===== config.mk =====
export PLATFORM = asap7
export DESIGN_NAME = instr_encoder_flat
export DESIGN_NICKNAME = d
export VERILOG_FILES = /design/src/rtl/instr_encoder_if.sv /design/src/rtl/instr_encoder.sv /design/src/flat_wrapper.sv
export SDC_FILE = /design/constraint.sdc
export NUM_CORES = 1
export LEC_CHECK = 0
export ABC_AREA = 1
export BUFFER_PORTS_ARGS = -buffer_cell BUFx2_ASAP7_75t_R
export CORE_MARGIN = 1.2
export CORE_UTILIZATION = 46
export CORNER = TC
export CTS_CLUSTER_SIZE = 40
export DETAILED_ROUTE_END_ITERATION = 6
export GPL_TIMING_DRIVEN = 0
export HOLD_SLACK_MARGIN = 10.0
export PLACE_DENSITY = 0.87
export REMOVE_ABC_BUFFERS = 1
export SYNTH_ARGS = -nofsm -noshare
export SYNTH_HDL_FRONTEND = slang
export SYNTH_SLANG_ARGS = --single-unit

===== constraint.sdc =====
# times in ps, capacitances in fF
create_clock -name clk_i -period 270 [get_ports clk_i]
set_input_delay 27 -clock clk_i [delete_from_list [all_inputs] [get_ports clk_i]]
set_output_delay 27 -clock clk_i [all_outputs]
set_load 0.5 [all_outputs]

===== src/rtl/instr_encoder_if.sv =====
// Request and instruction-memory write bus for the instruction encoder.
// The slave modport is the encoder; the master modport is the requester
// together with the memory that answers the write strobe.
interface instr_encoder_if;
  logic        in_valid_i;
  logic        in_ready_o;
  logic [3:0]  op_sel_i;
  logic [4:0]  rs_i;
  logic [4:0]  rt_i;
  logic [4:0]  rd_i;
  logic [4:0]  shamt_i;
  logic [5:0]  funct_i;
  logic [15:0] imm_i;
  logic [25:0] target_i;
  logic        mem_we_o;
  logic [31:0] mem_addr_o;
  logic [31:0] mem_data_o;
  logic        mem_ack_i;

  modport slave (
    input  in_valid_i, op_sel_i, rs_i, rt_i, rd_i, shamt_i, funct_i,
           imm_i, target_i, mem_ack_i,
    output in_ready_o, mem_we_o, mem_addr_o, mem_data_o
  );

  modport master (
    output in_valid_i, op_sel_i, rs_i, rt_i, rd_i, shamt_i, funct_i,
           imm_i, target_i, mem_ack_i,
    input  in_ready_o, mem_we_o, mem_addr_o, mem_data_o
  );
endinterface


===== src/rtl/instr_encoder.sv =====
// Instruction encoder: turns a mnemonic request into a 32-bit MIPS-style
// word and writes it to consecutive instruction-memory addresses.
//
// state | meaning
// IDLE  | ready for a request (unless the word counter is full)
// WRITE | mem_we_o held with address/data until mem_ack_i
// ERR   | invalid mnemonic seen; waits for clear_i
module instr_encoder #(
  parameter logic [31:0] BASE_ADDR = 32'h0000_0000,
  parameter int          DEPTH     = 256,
  localparam int         CW        = $clog2(DEPTH) + 1
) (
  input  logic          clk_i,
  input  logic          rst_i,
  instr_encoder_if.slave bus,
  input  logic          clear_i,
  output logic [CW-1:0] count_o,
  output logic          full_o,
  output logic          err_o
);

  localparam logic [1:0] S_IDLE  = 2'd0;
  localparam logic [1:0] S_WRITE = 2'd1;
  localparam logic [1:0] S_ERR   = 2'd2;

  logic [1:0]    state_q, state_d;
  logic          we_q, we_d;
  logic [31:0]   addr_q, addr_d;
  logic [31:0]   data_q, data_d;
  logic [CW-1:0] count_q, count_d;
  logic          err_q, err_d;

  logic [31:0] enc_word;
  logic        op_invalid;
  logic        full;
  logic        ready;

  assign full       = (count_q == CW'(DEPTH));
  assign ready      = (state_q == S_IDLE) && !full;
  assign op_invalid = (bus.op_sel_i[3:1] == 3'b111);

  // Combinational encode of the current request fields.
  always_comb begin
    enc_word = 32'd0;
    case (bus.op_sel_i)
      4'd0:  enc_word = {6'b000000, bus.rs_i, bus.rt_i, bus.rd_i, bus.shamt_i, bus.funct_i};
      4'd1:  enc_word = {6'b001000, bus.rs_i, bus.rt_i, bus.imm_i};
      4'd2:  enc_word = {6'b001011, bus.rs_i, bus.rt_i, bus.imm_i};
      4'd3:  enc_word = {6'b000100, bus.rs_i, bus.rt_i, bus.imm_i};
      4'd4:  enc_word = {6'b001111, 5'd0,     bus.rt_i, bus.imm_i};
      4'd5:  enc_word = {6'b001101, bus.rs_i, bus.rt_i, bus.imm_i};
      4'd6:  enc_word = {6'b000101, bus.rs_i, bus.rt_i, bus.imm_i};
      4'd7:  enc_word = {6'b100011, bus.rs_i, bus.rt_i, bus.imm_i};
      4'd8:  enc_word = {6'b101011, bus.rs_i, bus.rt_i, bus.imm_i};
      4'd9:  enc_word = {6'b000110, bus.rs_i, 5'd0,     bus.imm_i};
      4'd10: enc_word = {6'b000111, bus.rs_i, 5'd0,     bus.imm_i};
      4'd11: enc_word = {6'b000000, bus.rs_i, 15'd0,    6'b001000};
      4'd12: enc_word = {6'b000010, bus.target_i};
      4'd13: enc_word = {6'b000011, bus.target_i};
      default: enc_word = 32'd0;
    endcase
  end

  // Next-state logic; clear_i outranks a same-cycle acceptance in IDLE.
  always_comb begin
    state_d = state_q;
    we_d    = we_q;
    addr_d  = addr_q;
    data_d  = data_q;
    count_d = count_q;
    err_d   = err_q;
    case (state_q)
      S_IDLE: begin
        if (clear_i) begin
          count_d = '0;
          err_d   = 1'b0;
        end else if (bus.in_valid_i && ready) begin
          if (op_invalid) begin
            err_d   = 1'b1;
            state_d = S_ERR;
          end else begin
            data_d  = enc_word;
            addr_d  = BASE_ADDR + (32'(count_q) << 2);
            we_d    = 1'b1;
            state_d = S_WRITE;
          end
        end
      end
      S_WRITE: begin
        if (bus.mem_ack_i) begin
          we_d    = 1'b0;
          count_d = count_q + CW'(1);
          state_d = S_IDLE;
        end
      end
      S_ERR: begin
        if (clear_i) begin
          count_d = '0;
          err_d   = 1'b0;
          state_d = S_IDLE;
        end
      end
      default: state_d = S_IDLE;
    endcase
  end

  // State registers; reset wins over everything, including a pending write.
  always_ff @(posedge clk_i) begin
    if (rst_i) begin
      state_q <= S_IDLE;
      we_q    <= 1'b0;
      addr_q  <= 32'd0;
      data_q  <= 32'd0;
      count_q <= '0;
      err_q   <= 1'b0;
    end else begin
      state_q <= state_d;
      we_q    <= we_d;
      addr_q  <= addr_d;
      data_q  <= data_d;
      count_q <= count_d;
      err_q   <= err_d;
    end
  end

  assign bus.in_ready_o = ready;
  assign bus.mem_we_o   = we_q;
  assign bus.mem_addr_o = addr_q;
  assign bus.mem_data_o = data_q;
  assign count_o        = count_q;
  assign full_o         = full;
  assign err_o          = err_q;

endmodule

===== src/flat_wrapper.sv =====
// flat-port wrapper written by rule: the top's interface ports become plain ports
module instr_encoder_flat 
#(
  parameter logic [31:0] BASE_ADDR = 32'h0000_0000,
  parameter int          DEPTH     = 256,
  localparam int         CW        = $clog2(DEPTH) + 1
)
  (clk_i, rst_i, clear_i, count_o, full_o, err_o, bus_in_valid_i, bus_op_sel_i, bus_rs_i, bus_rt_i, bus_rd_i, bus_shamt_i, bus_funct_i, bus_imm_i, bus_target_i, bus_mem_ack_i, bus_in_ready_o, bus_mem_we_o, bus_mem_addr_o, bus_mem_data_o);
  instr_encoder_if bus_i ();
  input  logic clk_i;
  input  logic rst_i;
  input  logic clear_i;
  output logic [CW-1:0] count_o;
  output logic full_o;
  output logic err_o;
  input wire logic [$bits(bus_i.in_valid_i)-1:0] bus_in_valid_i;
  input wire logic [$bits(bus_i.op_sel_i)-1:0] bus_op_sel_i;
  input wire logic [$bits(bus_i.rs_i)-1:0] bus_rs_i;
  input wire logic [$bits(bus_i.rt_i)-1:0] bus_rt_i;
  input wire logic [$bits(bus_i.rd_i)-1:0] bus_rd_i;
  input wire logic [$bits(bus_i.shamt_i)-1:0] bus_shamt_i;
  input wire logic [$bits(bus_i.funct_i)-1:0] bus_funct_i;
  input wire logic [$bits(bus_i.imm_i)-1:0] bus_imm_i;
  input wire logic [$bits(bus_i.target_i)-1:0] bus_target_i;
  input wire logic [$bits(bus_i.mem_ack_i)-1:0] bus_mem_ack_i;
  output wire logic [$bits(bus_i.in_ready_o)-1:0] bus_in_ready_o;
  output wire logic [$bits(bus_i.mem_we_o)-1:0] bus_mem_we_o;
  output wire logic [$bits(bus_i.mem_addr_o)-1:0] bus_mem_addr_o;
  output wire logic [$bits(bus_i.mem_data_o)-1:0] bus_mem_data_o;
  assign bus_i.in_valid_i = bus_in_valid_i;
  assign bus_i.op_sel_i = bus_op_sel_i;
  assign bus_i.rs_i = bus_rs_i;
  assign bus_i.rt_i = bus_rt_i;
  assign bus_i.rd_i = bus_rd_i;
  assign bus_i.shamt_i = bus_shamt_i;
  assign bus_i.funct_i = bus_funct_i;
  assign bus_i.imm_i = bus_imm_i;
  assign bus_i.target_i = bus_target_i;
  assign bus_i.mem_ack_i = bus_mem_ack_i;
  assign bus_in_ready_o = bus_i.in_ready_o;
  assign bus_mem_we_o = bus_i.mem_we_o;
  assign bus_mem_addr_o = bus_i.mem_addr_o;
  assign bus_mem_data_o = bus_i.mem_data_o;
  instr_encoder #(.BASE_ADDR(BASE_ADDR), .DEPTH(DEPTH)) u_core (.clk_i(clk_i), .rst_i(rst_i), .bus(bus_i), .clear_i(clear_i), .count_o(count_o), .full_o(full_o), .err_o(err_o));
endmodule

===== asap7_excerpts/config.mk =====
# Some lines of asap7/config.mk
# The design's config.mk overrides what is set with ?=.
export DONT_USE_CELLS          = *x1p*_ASAP7* *xp*_ASAP7*
export DONT_USE_CELLS          += SDF* ICG*
export MIN_ROUTING_LAYER       ?= M2
export MIN_CLK_ROUTING_LAYER   ?= M4
export MAX_ROUTING_LAYER       ?= M7

===== asap7_excerpts/tech.lef =====
# Some lines of asap7/lef/asap7_tech_1x_201209.lef
LAYER M2
  TYPE ROUTING ;
  DIRECTION HORIZONTAL ;
  WIDTH 0.018 ;
  PITCH 0.045 0.036 ;
END M2
LAYER M3
  TYPE ROUTING ;
  DIRECTION VERTICAL ;
  PITCH 0.036 ;
  WIDTH 0.018 ;
END M3
LAYER M4
  TYPE ROUTING ;
  DIRECTION HORIZONTAL ;
  PITCH 0.048 ;
  WIDTH 0.024 ;
END M4
LAYER M5
  TYPE ROUTING ;
  DIRECTION VERTICAL ;
  PITCH 0.048 ;
  WIDTH 0.024 ;
END M5
LAYER M6
  TYPE ROUTING ;
  DIRECTION HORIZONTAL ;
  PITCH 0.064 ;
  WIDTH 0.032 ;
END M6
LAYER M7
  TYPE ROUTING ;
  DIRECTION VERTICAL ;
  PITCH 0.064 ;
  WIDTH 0.032 ;
  TYPE ROUTING ;
  DIRECTION VERTICAL ;
END M7
# Some lines of asap7/lef/asap7sc7p5t_28_R_1x_220121a.lef
SITE asap7sc7p5t
  CLASS CORE ;
  SIZE 0.054 BY 0.270 ;
END asap7sc7p5t

===== asap7_excerpts/setRC.tcl =====
# Some lines of asap7/setRC.tcl
# kohm/um and fF/um, for estimates until the routed wires are extracted.
set_layer_rc -layer M2 -resistance 4.62311E-02 -capacitance 1.84542E-01
set_layer_rc -layer M3 -resistance 3.63251E-02 -capacitance 1.53955E-01
set_layer_rc -layer M4 -resistance 2.03083E-02 -capacitance 1.89434E-01
set_layer_rc -layer M5 -resistance 1.93005E-02 -capacitance 1.71593E-01
set_layer_rc -layer M6 -resistance 1.18619E-02 -capacitance 1.76146E-01
set_layer_rc -layer M7 -resistance 1.25311E-02 -capacitance 1.47030E-01
set_wire_rc -signal -resistance 3.23151E-02 -capacitance 1.73323E-01
set_wire_rc -clock -resistance 5.13971E-02 -capacitance 1.44549E-01

===== asap7_excerpts/cells.lib =====
/* An excerpt, not the whole library; the values are those that the flow read. Cells: for some kinds
   of gate, the type with the most instances after synthesis of the first run. Some cells of the
   worst setup path after layout of the first run are included. Some of that path's arcs have their
   delay table, in full. Units and nominal conditions, the same in each file, are given once.
   Everything else is left out. */
/* asap7/lib/NLDM/asap7sc7p5t_INVBUF_RVT_TT_nldm_220122.lib.gz */
library (asap7sc7p5t_INVBUF_RVT_TT_nldm_211120) {
  delay_model : table_lookup;
  capacitive_load_unit (1,ff);
  leakage_power_unit : "1pW";
  time_unit : "1ps";
  voltage_unit : "1V";
  nom_temperature : 25;
  nom_voltage : 0.7;
  operating_conditions (PVT_0P7V_25C) {
    process : 1;
    temperature : 25;
    voltage : 0.7;
  }
  cell (INVx1_ASAP7_75t_R) {
    area : 0.04374;
    leakage_power () {
      value : 51.1588;
    }
    pin (Y) {
      direction : output;
      function : "!A";
      max_capacitance : 46.08;
    }
    pin (A) {
      direction : input;
      capacitance : 0.619928;
    }
  }
}
/* asap7/lib/NLDM/asap7sc7p5t_OA_RVT_TT_nldm_211120.lib.gz */
library (asap7sc7p5t_OA_RVT_TT_nldm_211120) {
  lu_table_template (delay_template_7x7_x1) {
    variable_1 : input_net_transition;
    variable_2 : total_output_net_capacitance;
  }
  cell (OAI21x1_ASAP7_75t_R) {
    area : 0.11664;
    leakage_power () {
      value : 140.085;
    }
    pin (Y) {
      direction : output;
      function : "(!A1 * !A2) + (!B)";
      max_capacitance : 46.08;
      timing () {
        related_pin : "A2";
        timing_sense : negative_unate;
        timing_type : combinational;
        cell_fall (delay_template_7x7_x1) {
          index_1 ("5, 10, 20, 40, 80, 160, 320");
          index_2 ("0.72, 1.44, 2.88, 5.76, 11.52, 23.04, 46.08");
          values ( \
            "7.93771, 10.0274, 14.1564, 22.3488, 38.6922, 71.3622, 136.674", \
            "9.15038, 11.2579, 15.4091, 23.6117, 39.9646, 72.624, 137.934", \
            "11.1191, 13.4981, 17.8524, 26.0543, 42.4635, 75.1129, 140.378", \
            "14.0621, 16.9359, 21.9755, 30.9006, 47.2554, 79.7916, 145.194", \
            "17.9028, 21.7487, 28.0838, 38.6772, 56.7831, 89.4328, 155.082", \
            "22.6691, 27.8013, 36.4449, 50.1675, 72.1214, 108.749, 174.267", \
            "28.2211, 35.3071, 47.0391, 65.5644, 94.2023, 138.655, 212.516" \
          );
        }
      }
    }
    pin (A1) {
      direction : input;
      capacitance : 1.1124;
    }
    pin (A2) {
      direction : input;
      capacitance : 0.952497;
    }
    pin (B) {
      direction : input;
      capacitance : 1.25069;
    }
  }
}
/* asap7/lib/NLDM/asap7sc7p5t_SEQ_RVT_TT_nldm_220123.lib */
library (asap7sc7p5t_SEQ_RVT_TT_nldm_220123) {
  cell (DFFHQNx1_ASAP7_75t_R) {
    area : 0.2916;
    leakage_power () {
      value : 229.737;
    }
    pin (QN) {
      direction : output;
      function : "IQN";
      max_capacitance : 46.08;
    }
    pin (CLK) {
      direction : input;
      capacitance : 0.474736;
    }
    pin (D) {
      direction : input;
      capacitance : 0.558822;
    }
    ff (IQN,IQNN) {
      clocked_on : "CLK";
      next_state : "!D";
    }
  }
}
/* asap7/lib/NLDM/asap7sc7p5t_SIMPLE_RVT_TT_nldm_211120.lib.gz */
library (asap7sc7p5t_SIMPLE_RVT_TT_nldm_211120) {
  lu_table_template (delay_template_7x7_x1) {
    variable_1 : input_net_transition;
    variable_2 : total_output_net_capacitance;
  }
  cell (NAND2x1_ASAP7_75t_R) {
    area : 0.08748;
    leakage_power () {
      value : 91.2355;
    }
    pin (Y) {
      direction : output;
      function : "(!A) + (!B)";
      max_capacitance : 46.08;
      timing () {
        related_pin : "A";
        timing_sense : negative_unate;
        timing_type : combinational;
        cell_rise (delay_template_7x7_x1) {
          index_1 ("5, 10, 20, 40, 80, 160, 320");
          index_2 ("0.72, 1.44, 2.88, 5.76, 11.52, 23.04, 46.08");
          values ( \
            "10.3771, 13.3413, 19.1228, 30.5845, 53.379, 98.8811, 189.833", \
            "12.0925, 15.154, 20.9162, 32.3863, 55.2153, 100.62, 191.583", \
            "15.7507, 18.7545, 24.5881, 36.0576, 58.8838, 104.254, 195.214", \
            "21.3315, 25.3203, 32.1452, 43.7216, 66.2966, 111.945, 202.613", \
            "29.1912, 34.8475, 43.9521, 58.3469, 81.6269, 126.7, 217.199", \
            "40.4332, 48.1528, 60.5689, 80.4883, 110.823, 157.212, 247.532", \
            "57.4361, 67.6185, 84.5849, 111.54, 153.242, 214.379, 309.309" \
          );
        }
      }
    }
    pin (A) {
      direction : input;
      capacitance : 0.990183;
    }
    pin (B) {
      direction : input;
      capacitance : 0.990331;
    }
  }
}

* The excerpt's cells in the synthesized netlist of the first run
** Instances and area
- OAI21x1 :: count 69, total area 8.048 sq um
- INVx1 :: count 69, total area 3.018 sq um
- NAND2x1 :: count 54, total area 4.724 sq um
- DFFHQNx1 :: count 53, total area 15.455 sq um
- other types (23) :: count 205, total area 21.097 sq um
- all cells :: count 450, total area 52.342 sq um

* Cell delays on the worst setup path of the routed design of the first run
With extracted wires. A load is pins plus wire; the timer also models wire resistance, so a delay can differ from the table's value at that load.
** Launch
- Path type :: register to register
- Launch clock arrival :: 61.7 ps
** Arcs
- DFFHQNx1 :: arc CLK to QN, transitions rise to fall, wire delay to the input 0.0 ps, input transition 56.0 ps, output load 1.88 fF, arc delay 66.8 ps
- NAND2x1 :: arc A to Y, transitions fall to rise, wire delay to the input 0.1 ps, input transition 28.7 ps, output load 1.21 fF, arc delay 20.5 ps
- NOR2x1 :: arc A to Y, transitions rise to fall, wire delay to the input 0.1 ps, input transition 21.3 ps, output load 1.70 fF, arc delay 17.6 ps
- NAND2x1 :: arc B to Y, transitions fall to rise, wire delay to the input 0.3 ps, input transition 19.1 ps, output load 2.08 fF, arc delay 18.9 ps
- OAI21x1 :: arc A2 to Y, transitions rise to fall, wire delay to the input 0.3 ps, input transition 25.2 ps, output load 4.41 fF, arc delay 23.2 ps
- NOR2x2 :: arc A to Y, transitions fall to rise, wire delay to the input 0.4 ps, input transition 34.5 ps, output load 4.21 fF, arc delay 22.2 ps
- INVx6 :: arc A to Y, transitions rise to fall, wire delay to the input 0.3 ps, input transition 28.3 ps, output load 11.28 fF, arc delay 15.9 ps
- NOR2x2 :: arc A to Y, transitions fall to rise, wire delay to the input 1.5 ps, input transition 21.7 ps, output load 5.48 fF, arc delay 21.8 ps
- BUFx3 :: arc A to Y, transitions rise to rise, wire delay to the input 0.5 ps, input transition 32.7 ps, output load 1.85 fF, arc delay 24.3 ps
- NAND2x1 :: arc B to Y, transitions rise to fall, wire delay to the input 0.4 ps, input transition 10.8 ps, output load 1.35 fF, arc delay 10.2 ps
- AOI21x1 :: arc A2 to Y, transitions fall to rise, wire delay to the input 0.2 ps, input transition 12.4 ps, output load 0.72 fF, arc delay 12.2 ps
** End of the path
- Data arrival time :: 319.6 ps
- Data required time :: 311.6 ps
- Path slack :: -8.0 ps

==> results of run 1 <==
[cells by family (layout without fill, tap and decap cells)]
family / after synthesis / count (layout) / synth area share [%]
buf+inv: 125 / 297 / 14.01
other cells: 1 / 24 / 0.08357
simple gates: 117 / 121 / 21.75
flops: 53 / 53 / 29.53
compound gates: 154 / 154 / 34.62
[worst paths after layout]
path / start / endpoint / slack, ps / cells past startpoint
setup / recovery: u_core.count_o[4] / u_core.bus.mem_data_o[22] / -8 / 10
hold / removal: bus_target_i[25] / u_core.bus.mem_data_o[25] / 15 / 5
setup reg to reg: u_core.count_o[4] / u_core.bus.mem_data_o[22] / -8 / 10
hold reg to reg: u_core.bus.mem_data_o[15] / u_core.bus.mem_data_o[15] / 62 / 3
[cell type report]
cell class / instances / area, sq um / share of cell area [%]
inverter: 72 / 3.281 / 4.597
multi-input combinational: 275 / 31.27 / 43.82
clock buffer: 6 / 0.5686 / 0.7967
tie: 24 / 1.050 / 1.471
clock inverter: 2 / 0.3937 / 0.5516
timing repair buffer: 216 / 17.00 / 23.82
timing repair inverter: 1 / 0.1166 / 0.1634
tap: 76 / 2.216 / 3.105
sequential: 53 / 15.47 / 21.68
[through the flow]
stage / hold slack (ps) / area, sq um / util, %
5_1_grt: 11.06 / 71.37 / 65.72
6_report: 14.53 / 71.37 / 65.72
3_5_place_dp: 55.54 / 61.16 / 56.32
4_1_cts: 10.58 / 68.83 / 63.39
2_1_floorplan: 21.71 / 49.21 / -
3_3_place_gp: 55.23 / 60.83 / 56.02
[registers in the layout, summed over array words and instances, names as in the netlist]
signal and cells:
u_core.bus.mem_addr_o 9, u_core.bus.mem_data_o 31, u_core.bus.mem_we_o 1, u_core.count_o 9, u_core.err_o 1, u_core.state_q 2
[worst min-delay path, delay by kind of cell]
family,cells,cell delay [ps]
simple gates,4,56
buf+inv,1,15
[per-layer routing]
metal | vias to the layer above | share of wire, %
M7 | - | 0
M4 | 81 | 16
M6 | 0 | 0
M1 | 1806 | -
M5 | 0 | 6.3
M2 | 2334 | 29
M3 | 307 | 48
[power groups by stage]
stage | Sequential, uW | Clock (uW) | Combinational, uW
floorplan | 261 | 0 | 99.5
global placement | 261 | 0 | 147
detailed placement | 261 | 0 | 151
CTS | 250 | 121 | 182
global route | 251 | 128 | 203
finish | 250 | 120 | 193
[placed cells by master, fill, tap and decap left out]
cell	n
BUFx2	189
DFFHQNx2	1
INVx6	2
AND2x4	7
INVx1	68
AO22x1	5
BUFx4f	1
NAND3x1	3
DFFHQNx1	52
BUFx6f	6
AO21x1	12
AND3x1	11
BUFx3	23
NOR3x1	3
NAND2x1	42
NAND2x2	12
OR2x2	1
AND2x2	9
TIELOx1	24
AOI21x1	34
OA22x2	1
AOI22x1	16
BUFx12f	1
CKINVDCx5p33	1
NOR2x1	14
OR4x1	1
BUFx10	1
AO21x2	1
AO31x2	1
OR3x1	1
OAI21x1	69
AO32x1	5
NOR2x2	17
INVx2	2
BUFx16f	1
OA21x2	10
INVx3	2
[timing repair]
action | in CTS | in global routing
setup buffers | 16 | 13
hold endpoints to repair | 29 | 1
resized for setup | 15 | 25
gates cloned | 5 | 0
hold buffers | 56 | 1
endpoints found under the setup margin | 53 | 46
pin swaps | 9 | 22
==> implementation parameters, run 1 <==
Parameter                              Value

Clocking
  Clock slew seen by the registers of the worst setup and hold paths ... roughly 56 ps
  TritonCTS clock tree ... built
  Buffer levels on the longest clock path ... 2
  Num Clock Sinks ... 53
  Clock Latency Late Sink ... a little over 60 ps
  Number of H-tree levels ... 2
  Number of CTS-inserted buffers ... 5
  Clock root cell ... BUFx2

STA
  Final Worst Setup Slack ... -7.994 ps
  Actual transition at the worst max-transition pin ... 217.0 ps
  Fmax ... 3597 MHz
  Setup repair after global routing missed its margin ... true
  Share of the clock period used by the worst path ... 103.0%
  Relative max-transition margin ... 32.17%
  Pins Over Slew Limit ... 0
  Worst Skew ... between 9 and 10 ps
  Endpoints failing hold ... 0
  Final total negative setup slack ... -90.45 ps
  Count of endpoints failing setup in the final report ... 34
  Post-route minimum period ... 278.0 ps

Power and ir drop
  Logic pwr share ... 34.4%
  Net switching power ... 190.9 uW
  Power density normalized to cell area ... 7886 nW/um^2
  Share of total power in sequential cells ... between 40% and 50%
  Net switching share of the total power ... 33.92%
  Clock network power share ... a little over a fifth
  Worst vdd ir ... 3645 uV
  Power after layout ... 562.8 uW
  Internal power contribution ... 371.8 uW
  Static Leakage ... 0.06513 uW

Detailed routing
  Number of remaining DRC errors ... 0
  M4 routed wirelength ... 210 um
  Total routed wire length on the M2 layer ... 389 um
  DRT iter0 DRCs ... 60
  Antenna Nets Post-Route ... 0
  Wirelength, routed ... ~1.3 mm
  Number of vias after detailed routing ... 4,528
  First-pass iteration count of the detailed router ... 4
  Average vias per placed instance ... 6.246
  Routed M3 length ... 641 um
  Routed length per placed instance ... 1.828 um

Worst setup path
  Series of cell instances along the critical path ... NAND2x1, NOR2x1, NAND2x1, OAI21x1, NOR2x2, INVx6, NOR2x2, BUFx3, NAND2x1, AOI21x1
  Most Frequent Cell on Critical Path ... NAND2x1
  Maximum cell stage delay along the critical path ... 67 ps
  Library cell contributing the largest single delay on the critical path ... DFFHQNx1
  Category of the worst setup path capture point ... flip-flop
  Bufs and invs on worst path ... 2
  Largest fanout on the critical path ... 6
  Critical Path Source Type ... flip-flop
  Critical setup path kind ... flip-flop to flip-flop
  WP data required ... approximately 310 ps
  Category of cells accounting for the largest share of critical-path delay ... simple AND/OR/NAND/NOR gates
  WP data arrival ... 320 ps

Flow run
  Count of max-cap constraint violations ... 0

Final layout
  Share of post-route cells with drive strength above 1 ... 44.53%
  Antenna fix cells ... 0
  Area growth from synthesis to final layout ... 36.35%
  Final Non-Filler Cells ... 725
  Final-stage net count ... 725
  Filler cells ... 529

Synthesis
  Share of the synthesized area in the top cell type ... between 20 and 30%
  Number of different library cells in the post-synthesis netlist ... 27
  Synth Register Bits ... 53
  Cell Area, Synth ... 52.34 sq um
  Commonest cells in the synthesized netlist ... INVx1, OAI21x1, NAND2x1
  Area leader, netlist ... DFFHQNx1
  Synth top area cells ... DFFHQNx1, OAI21x1, NAND2x1
  Main flop type after synthesis ... DFFHQNx1
  Syn Inst Count ... between 400 and 500
  Post-synth ARST share ... 0%
  Syn Area/Cell ... about 0.12 sq um
  Part of the Yosys area used for sequential elements ... 29.53%
  Yosys warning count ... 1

Placement
  Worst setup slack before clock tree synthesis ... -224.2 ps
  Number of port buffers ... 129
  Detail Placement HPWL ... 916 um
  Global placer's final weighted congestion ... 0.5206
  Dpl cells ... 626

Global route
  Total congestion overflow after global routing ... 0
  M3 GRT Util ... about 19%
  Vias in the first global route ... 4,606
  GR Util M2 ... 16.54%
  GRT Util Overall ... 9.252%
  GR Layer Usage M4 ... 6.189%
  Largest net degree at the start of global routing ... 34
  First-pass GRT wire length ... between 2 and 2.5 mm
  Top Usage Layer GRT ... M3

Floorplan
  Die outline height ... about 13 um
  Placeable core region ... 108.6 sq um
  IO Pins ... ~150
  Initial core utilization ... 48.20%
  Die Outline Area ... about 170 sq um
  Die X ... 13.07 um
  Number of placement rows ... 38

Status
  Violations in the final reports ... setup timing
  Result of the run ... finished, violations left

Hold path
  HP Class ... primary input to flip-flop
(Power assumes the default switching activity.)
==> run 2: changes to the inputs <==
- CORE_ASPECT_RATIO: default -> 1.5
==> implementation parameters, run 2 (same netlist as run 1, synthesis figures left out) <==
Parameter                              Value

STA
  Endpoints failing hold ... 0 (unchanged)
  Actual transition at the worst max-transition pin ... 216.4 ps (was 217.0 ps)
  Post-route minimum period ... 267.9 ps (was 278.0 ps)
  Pins Over Slew Limit ... 0 (unchanged)
  Final Worst Setup Slack ... 2.052 ps (was -7.994 ps)
  Share of the clock period used by the worst path ... 99.24% (was 103.0%)
  Setup repair after global routing missed its margin ... true (unchanged)
  Relative max-transition margin ... 32.38% (was 32.17%)
  Worst Skew ... 3.441 ps (was 9.263 ps)
  Fmax ... 3732 MHz (was 3597 MHz)
  Count of endpoints failing setup in the final report ... 0 (was 34)

Placement
  Placed instance area ... 61.69 sq um (was 61.16 sq um)
  Worst setup slack before clock tree synthesis ... -227.4 ps (was -224.2 ps)
  Number of port buffers ... 129 (unchanged)
  Dpl cells ... 644 (was 626)
  Detail Placement HPWL ... 944 um (was 916 um)
  Global placer's final weighted congestion ... 0.5453 (was 0.5206)

Floorplan
  Placeable core region ... 109.6 sq um (was 108.6 sq um)
  Initial core utilization ... 47.74% (was 48.20%)
  Die X ... 11.11 um (was 13.07 um)
  Number of placement rows ... 47 (was 38)
  Die outline height ... 15.46 um (was 13.07 um)
  Die Outline Area ... 171.8 sq um (was 170.7 sq um)
  IO Pins ... 154 (unchanged)

Power and ir drop
  Worst vdd ir ... 3273 uV (was 3645 uV)
  Static Leakage ... 0.06049 uW (was 0.06513 uW)
  Power density normalized to cell area ... 7959 nW/um^2 (was 7886 nW/um^2)

Status
  Result of the run ... finished clean (was finished, violations left)

Clocking
  Clock slew seen by the registers of the worst setup and hold paths ... 30 ps (was 56 ps)
  Num Clock Sinks ... 53 (unchanged)
  Clock Latency Late Sink ... 59 ps (was 62 ps)
  Clock root cell ... BUFx4 (was BUFx2)
  Buffer levels on the longest clock path ... 2 (unchanged)
  Number of H-tree levels ... 2 (unchanged)
  Number of CTS-inserted buffers ... 5 (unchanged)
  TritonCTS clock tree ... built (unchanged)

Worst setup path
  Reg2reg start ... u_core.count_o[1] (was u_core.count_o[4])
  Category of cells accounting for the largest share of critical-path delay ... simple AND/OR/NAND/NOR gates (unchanged)
  Category of the worst setup path capture point ... flip-flop (unchanged)
  Setup crit start ... u_core.count_o[1] (was u_core.count_o[4])
  Most Frequent Cell on Critical Path ... NAND2x1 (unchanged)
  Largest fanout on the critical path ... 6 (unchanged)
  Series of cell instances along the critical path ... NAND2x1, NOR2x1, NAND2x1, OAI21x1, NOR2x2, INVx6, NOR2x2, BUFx4f, NAND2x1, AOI21x1 (was NAND2x1, NOR2x1, NAND2x1, OAI21x1, NOR2x2, INVx6, NOR2x2, BUFx3, NAND2x1, AOI21x1)
  WP data arrival ... 311 ps (was 320 ps)
  Critical setup path kind ... flip-flop to flip-flop (unchanged)
  Maximum cell stage delay along the critical path ... 59 ps (was 67 ps)
  Critical Path Source Type ... flip-flop (unchanged)
  Bufs and invs on worst path ... 2 (unchanged)
  WP data required ... 313 ps (was 312 ps)
  Library cell contributing the largest single delay on the critical path ... DFFHQNx1 (unchanged)
  FF-to-FF setup slack ... 2 ps (was -8 ps)

Final layout
  Antenna fix cells ... 0 (unchanged)
  Final Cell Area ... 68.86 sq um (was 71.37 sq um)
  Share of post-route cells with drive strength above 1 ... 41.05% (was 44.53%)
  Most common library cell in the layout ignoring fill and taps ... BUFx2 (unchanged)
  Final Non-Filler Cells ... 725 (unchanged)
  Final-stage net count ... 707 (was 725)
  Largest register FFs ... 31 (unchanged)
  Highest-count cells in the layout ignoring fill and taps ... BUFx2, OAI21x1, INVx1 (unchanged)
  Area growth from synthesis to final layout ... 31.56% (was 36.35%)

Detailed routing
  Number of vias after detailed routing ... 4,430 (was 4,528)
  Number of remaining DRC errors ... 0 (unchanged)
  DRT iter0 DRCs ... 75 (was 60)
  Wirelength, routed ... 1.304 mm (was 1.325 mm)
  Routed length per placed instance ... 1.799 um (was 1.828 um)
  Average vias per placed instance ... 6.110 (was 6.246)
  First-pass iteration count of the detailed router ... 4 (unchanged)
  Antenna Nets Post-Route ... 0 (unchanged)

Global route
  Largest net degree at the start of global routing ... 34 (unchanged)
  Vias in the first global route ... 4,483 (was 4,606)
  GRT Util Overall ... 9.280% (was 9.252%)
  First-pass GRT wire length ... 2.083 mm (was 2.054 mm)
  Total congestion overflow after global routing ... 0 (unchanged)

Hold path
  Worst Min Path Start ... clear_i (was bus_target_i[25])
  HP Class ... primary input to flip-flop (unchanged)

Flow run
  Count of max-cap constraint violations ... 0 (unchanged)
run 2: changes by cell type in the layout (fill, tap and decap cells not counted), sizes merged:
cell / delta
INV: -1
BUF: -16
CKINVDC: -1
run 2: what timing repair did:
item | 4_1_cts | 5_1_grt
endpoints found under the hold margin | 28 | 0
hold buffers | 48 | 0
gates resized for setup | 13 | 5
gates cloned | 5 | 1
endpoints found under the setup margin | 52 | 45
pin swaps | 5 | 5
setup buffers | 15 | 4
run 2: tightest hold or removal path, stage by stage:
cell     delay [ps]
BUFx2            13
BUFx2            19
OR3x1            18
AOI21x1           9
run 2: layout make-up:
type,instances,area [sq um]
clock buffer,8,0.7290
fill,552,40.78
inverter,72,3.281
sequential,53,15.47
multi-input combinational,275,30.22
tie,24,1.050
timing repair buffer,198,15.27
tap,94,2.741
timing repair inverter,1,0.1021
run 2: path summary, 6_finish.rpt:
kind / endpoint / cells past startpoint
worst max register to register: u_core.bus.mem_data_o[24] / 10
worst max-delay path: u_core.bus.mem_data_o[24] / 10
worst min-delay path: u_core.state_q[1] / 4
worst min register to register: u_core.bus.mem_data_o[20] / 3
run 2: metal layers:
layer | routed length [um] | share of wire, % | vias up | GRT usage (%)
M7 | 0 | 0 | - | 0
M6 | 0 | 0 | 0 | 0
M5 | 67 | 5.1 | 0 | 2.954
M4 | 178 | 14 | 68 | 5.040
M3 | 656 | 50 | 324 | 19.83
M2 | 401 | 31 | 2268 | 17.08
M1 | - | - | 1770 | -
run 2: per-stage QoR:
| stage | hold slack (ps) | power (uW) | utilization [%] | setup TNS (ps) |
|---|---|---|---|---|
| global route | 10.55 | 564.3 | 62.81 | -87.76 |
| detailed placement | 54.16 | 412.3 | 56.26 | -9081 |
| floorplan | 21.71 | 360.2 | - | -7796 |
| finish | 11.64 | 548.1 | 62.81 | 0 |
| global placement | 54.00 | 407.8 | 55.96 | -12883 |
| CTS | 10.01 | 547.1 | 62.30 | 0 |
run 2: power breakdown:
| part | leakage, uW | total [uW] | switching [uW] | internal [uW] |
|---|---|---|---|---|
| Sequential | 0.0118 | 250 | 3.87 | 247 |
| Combinational | 0.0479 | 181 | 102 | 79.6 |
| Clock | 0.000801 | 116 | 71.5 | 44.7 |
==> run 3: changes to the inputs <==
- CORE_UTILIZATION: 46 -> 55
- PLACE_DENSITY: 0.87 -> 0.95
- clock period: 270 -> 325 ps (I/O delays scaled with it)
==> implementation parameters, run 3 (same netlist as run 1, synthesis figures left out) <==
Parameter                              Value

Worst setup path
  WP data arrival ... 366 ps (was 311 ps)
  Reg2reg start ... u_core.count_o[2] (was u_core.count_o[1])
  Setup crit start ... rst_i (was u_core.count_o[1])
  Number of cells traversed by the worst register-to-register path ... 10 (unchanged)
  WP data required ... 379 ps (was 313 ps)
  Series of cell instances along the critical path ... BUFx2, INVx1, AND3x1, NAND3x1, OAI21x1 (was NAND2x1, NOR2x1, NAND2x1, OAI21x1, NOR2x2, INVx6, NOR2x2, BUFx4f, NAND2x1, AOI21x1)
  Critical Path Source Type ... primary input (was flip-flop)
  Critical setup path kind ... primary input to flip-flop (was flip-flop to flip-flop)
  Category of the worst setup path capture point ... flip-flop (unchanged)
  Library cell contributing the largest single delay on the critical path ... INVx1 (was DFFHQNx1)
  Maximum cell stage delay along the critical path ... 148 ps (was 59 ps)
  Largest fanout on the critical path ... 33 (was 6)

Detailed routing
  Wirelength, routed ... 1.262 mm (was 1.304 mm)
  Average vias per placed instance ... 6.339 (was 6.110)
  Routed length per placed instance ... 1.853 um (was 1.799 um)
  Antenna Nets Post-Route ... 0 (unchanged)
  DRT iter0 DRCs ... 105 (was 75)
  Number of vias after detailed routing ... 4,317 (was 4,430)
  Number of remaining DRC errors ... 0 (unchanged)
  First-pass iteration count of the detailed router ... 4 (unchanged)

Final layout
  Filler cells ... 423 (was 552)
  Area occupied by multi-input gates ... 30.02 sq um (was 30.22 sq um)
  Largest register FFs ... 31 (unchanged)
  Most common library cell in the layout ignoring fill and taps ... BUFx2 (unchanged)
  Final Non-Filler Cells ... 681 (was 725)
  Share of post-route cells with drive strength above 1 ... 37.14% (was 41.05%)
  Area growth from synthesis to final layout ... 25.93% (was 31.56%)
  Final Cell Area ... 65.92 sq um (was 68.86 sq um)
  Final-stage net count ... 673 (was 707)
  Highest-count cells in the layout ignoring fill and taps ... BUFx2, INVx1, OAI21x1 (was BUFx2, OAI21x1, INVx1)
  Sequential cell area ... 15.47 sq um (unchanged)
  Final Core Density ... 72.01% (was 62.81%)
  Antenna fix cells ... 0 (unchanged)

Placement
  Detail Placement HPWL ... 923.1 um (was 944 um)
  Worst setup slack before clock tree synthesis ... -170.0 ps (was -227.4 ps)
  Placed instance area ... 61.45 sq um (was 61.69 sq um)
  Dpl cells ... 636 (was 644)
  Global placer's final weighted congestion ... 0.5740 (was 0.5453)
  Number of port buffers ... 129 (unchanged)

Floorplan
  IO Pins ... 154 (unchanged)
  Die X ... 10.37 um (was 11.11 um)
  Placeable core region ... 91.53 sq um (was 109.6 sq um)
  Initial core utilization ... 57.18% (was 47.74%)
  Die outline height ... 14.35 um (was 15.46 um)
  Number of placement rows ... 43 (was 47)
  Die Outline Area ... 148.7 sq um (was 171.8 sq um)

Global route
  Total congestion overflow after global routing ... 0 (unchanged)
  GR Util M2 ... 18.12% (was 17.08%)
  Vias in the first global route ... 4,323 (was 4,483)
  Top Usage Layer GRT ... M3 (unchanged)
  GR Layer Usage M4 ... 6.736% (was 5.040%)
  M3 GRT Util ... 21.85% (was 19.83%)
  First-pass GRT wire length ... 2.012 mm (was 2.083 mm)
  Largest net degree at the start of global routing ... 34 (unchanged)
  GRT Util Overall ... 10.21% (was 9.280%)

Clocking
  Clock Latency Late Sink ... 58 ps (was 59 ps)
  Buffer levels on the longest clock path ... 2 (unchanged)
  Clock root cell ... BUFx4 (unchanged)
  Number of H-tree levels ... 2 (unchanged)
  Clock slew seen by the registers of the worst setup and hold paths ... 29 ps (was 30 ps)
  Number of CTS-inserted buffers ... 5 (unchanged)
  Num Clock Sinks ... 53 (unchanged)
  TritonCTS clock tree ... built (unchanged)

Hold path
  Number of cells traversed by the worst hold path ... 5 (was 4)
  HP Class ... primary input to flip-flop (unchanged)
  Worst Min Path Start ... bus_imm_i[3] (was clear_i)

STA
  Actual transition at the worst max-transition pin ... 231.6 ps (was 216.4 ps)
  Share of the clock period used by the worst path ... a little over nine tenths
  Relative max-transition margin ... 27.61% (was 32.38%)
  Final Worst Setup Slack ... 12.66 ps (was 2.052 ps)
  Setup repair after global routing missed its margin ... false (was true)
  Pins Over Slew Limit ... 0 (unchanged)
  Hold WS ... 10.96 ps (was 11.64 ps)
  Fmax ... 3202 MHz
  Count of endpoints failing setup in the final report ... 0 (unchanged)
  Worst Skew ... 3.511 ps (was 3.441 ps)
  Post-route minimum period ... approximately 310 ps
  Endpoints failing hold ... 0 (unchanged)

Power and ir drop
  Worst vdd ir ... 2987 uV (was 3273 uV)
  Power density normalized to cell area ... 6791 nW/um^2 (was 7959 nW/um^2)
  Static Leakage ... 0.05757 uW (was 0.06049 uW)

Status
  Result of the run ... finished clean (unchanged)

Flow run
  Count of max-cap constraint violations ... 0 (unchanged)
## run 3: path summary, 6_finish.rpt
check,to,slack [ps]
worst max-delay path,u_core.count_o[8],13
worst min-delay path,u_core.bus.mem_data_o[3],11
worst max register to register,u_core.bus.mem_addr_o[8],14
worst min register to register,u_core.bus.mem_we_o,53
## run 3: worst max-delay path, delay by kind of cell
kind | cells | cell delay, ps
buffers and inverters | 2 | 234
and+or+nand+nor | 2 | 71
AOI/OAI and AO/OA | 1 | 13
## run 3: metal layers
layer  wire, um  part of all wire (%)
M2          372                    29
M3          639                    51
M4          193                    15
M5           56                   4.4
M6            0                     0
M7            0                     0
## run 3: where the power goes
group | switching (uW) | internal, uW | total (uW)
sequential | 3.52 | 205 | 208
combinational | 80.8 | 58.3 | 139
clock | 58.9 | 41.1 | 100
total | 143 | 304 | 448
## run 3: area by class of cell
type	instances	share of cell area, %
multi-input combinational	274	45.54
sequential	53	23.47
timing repair buffer	165	19.44
inverter	72	4.933
tap	86	3.804
tie	24	1.593
clock buffer	6	1.084
timing repair inverter	1	0.1327
## run 3: metrics by stage
stage	TNS (ps)	power [uW]
after floorplan	-5799	299.2
after global routing	0	461.0
after detailed placement	-6275	342.0
after global placement	-10264	338.3
after CTS	0	445.8
final	0	447.6
## run 3: what timing repair did
action                     4_1_cts  5_1_grt
gates resized for setup          8        1
setup endpoints to repair       40       40
pin swaps                        4        0
hold buffers                    20        2
setup buffers                    8        5
hold endpoints to repair        21        2
cloned                           4        0
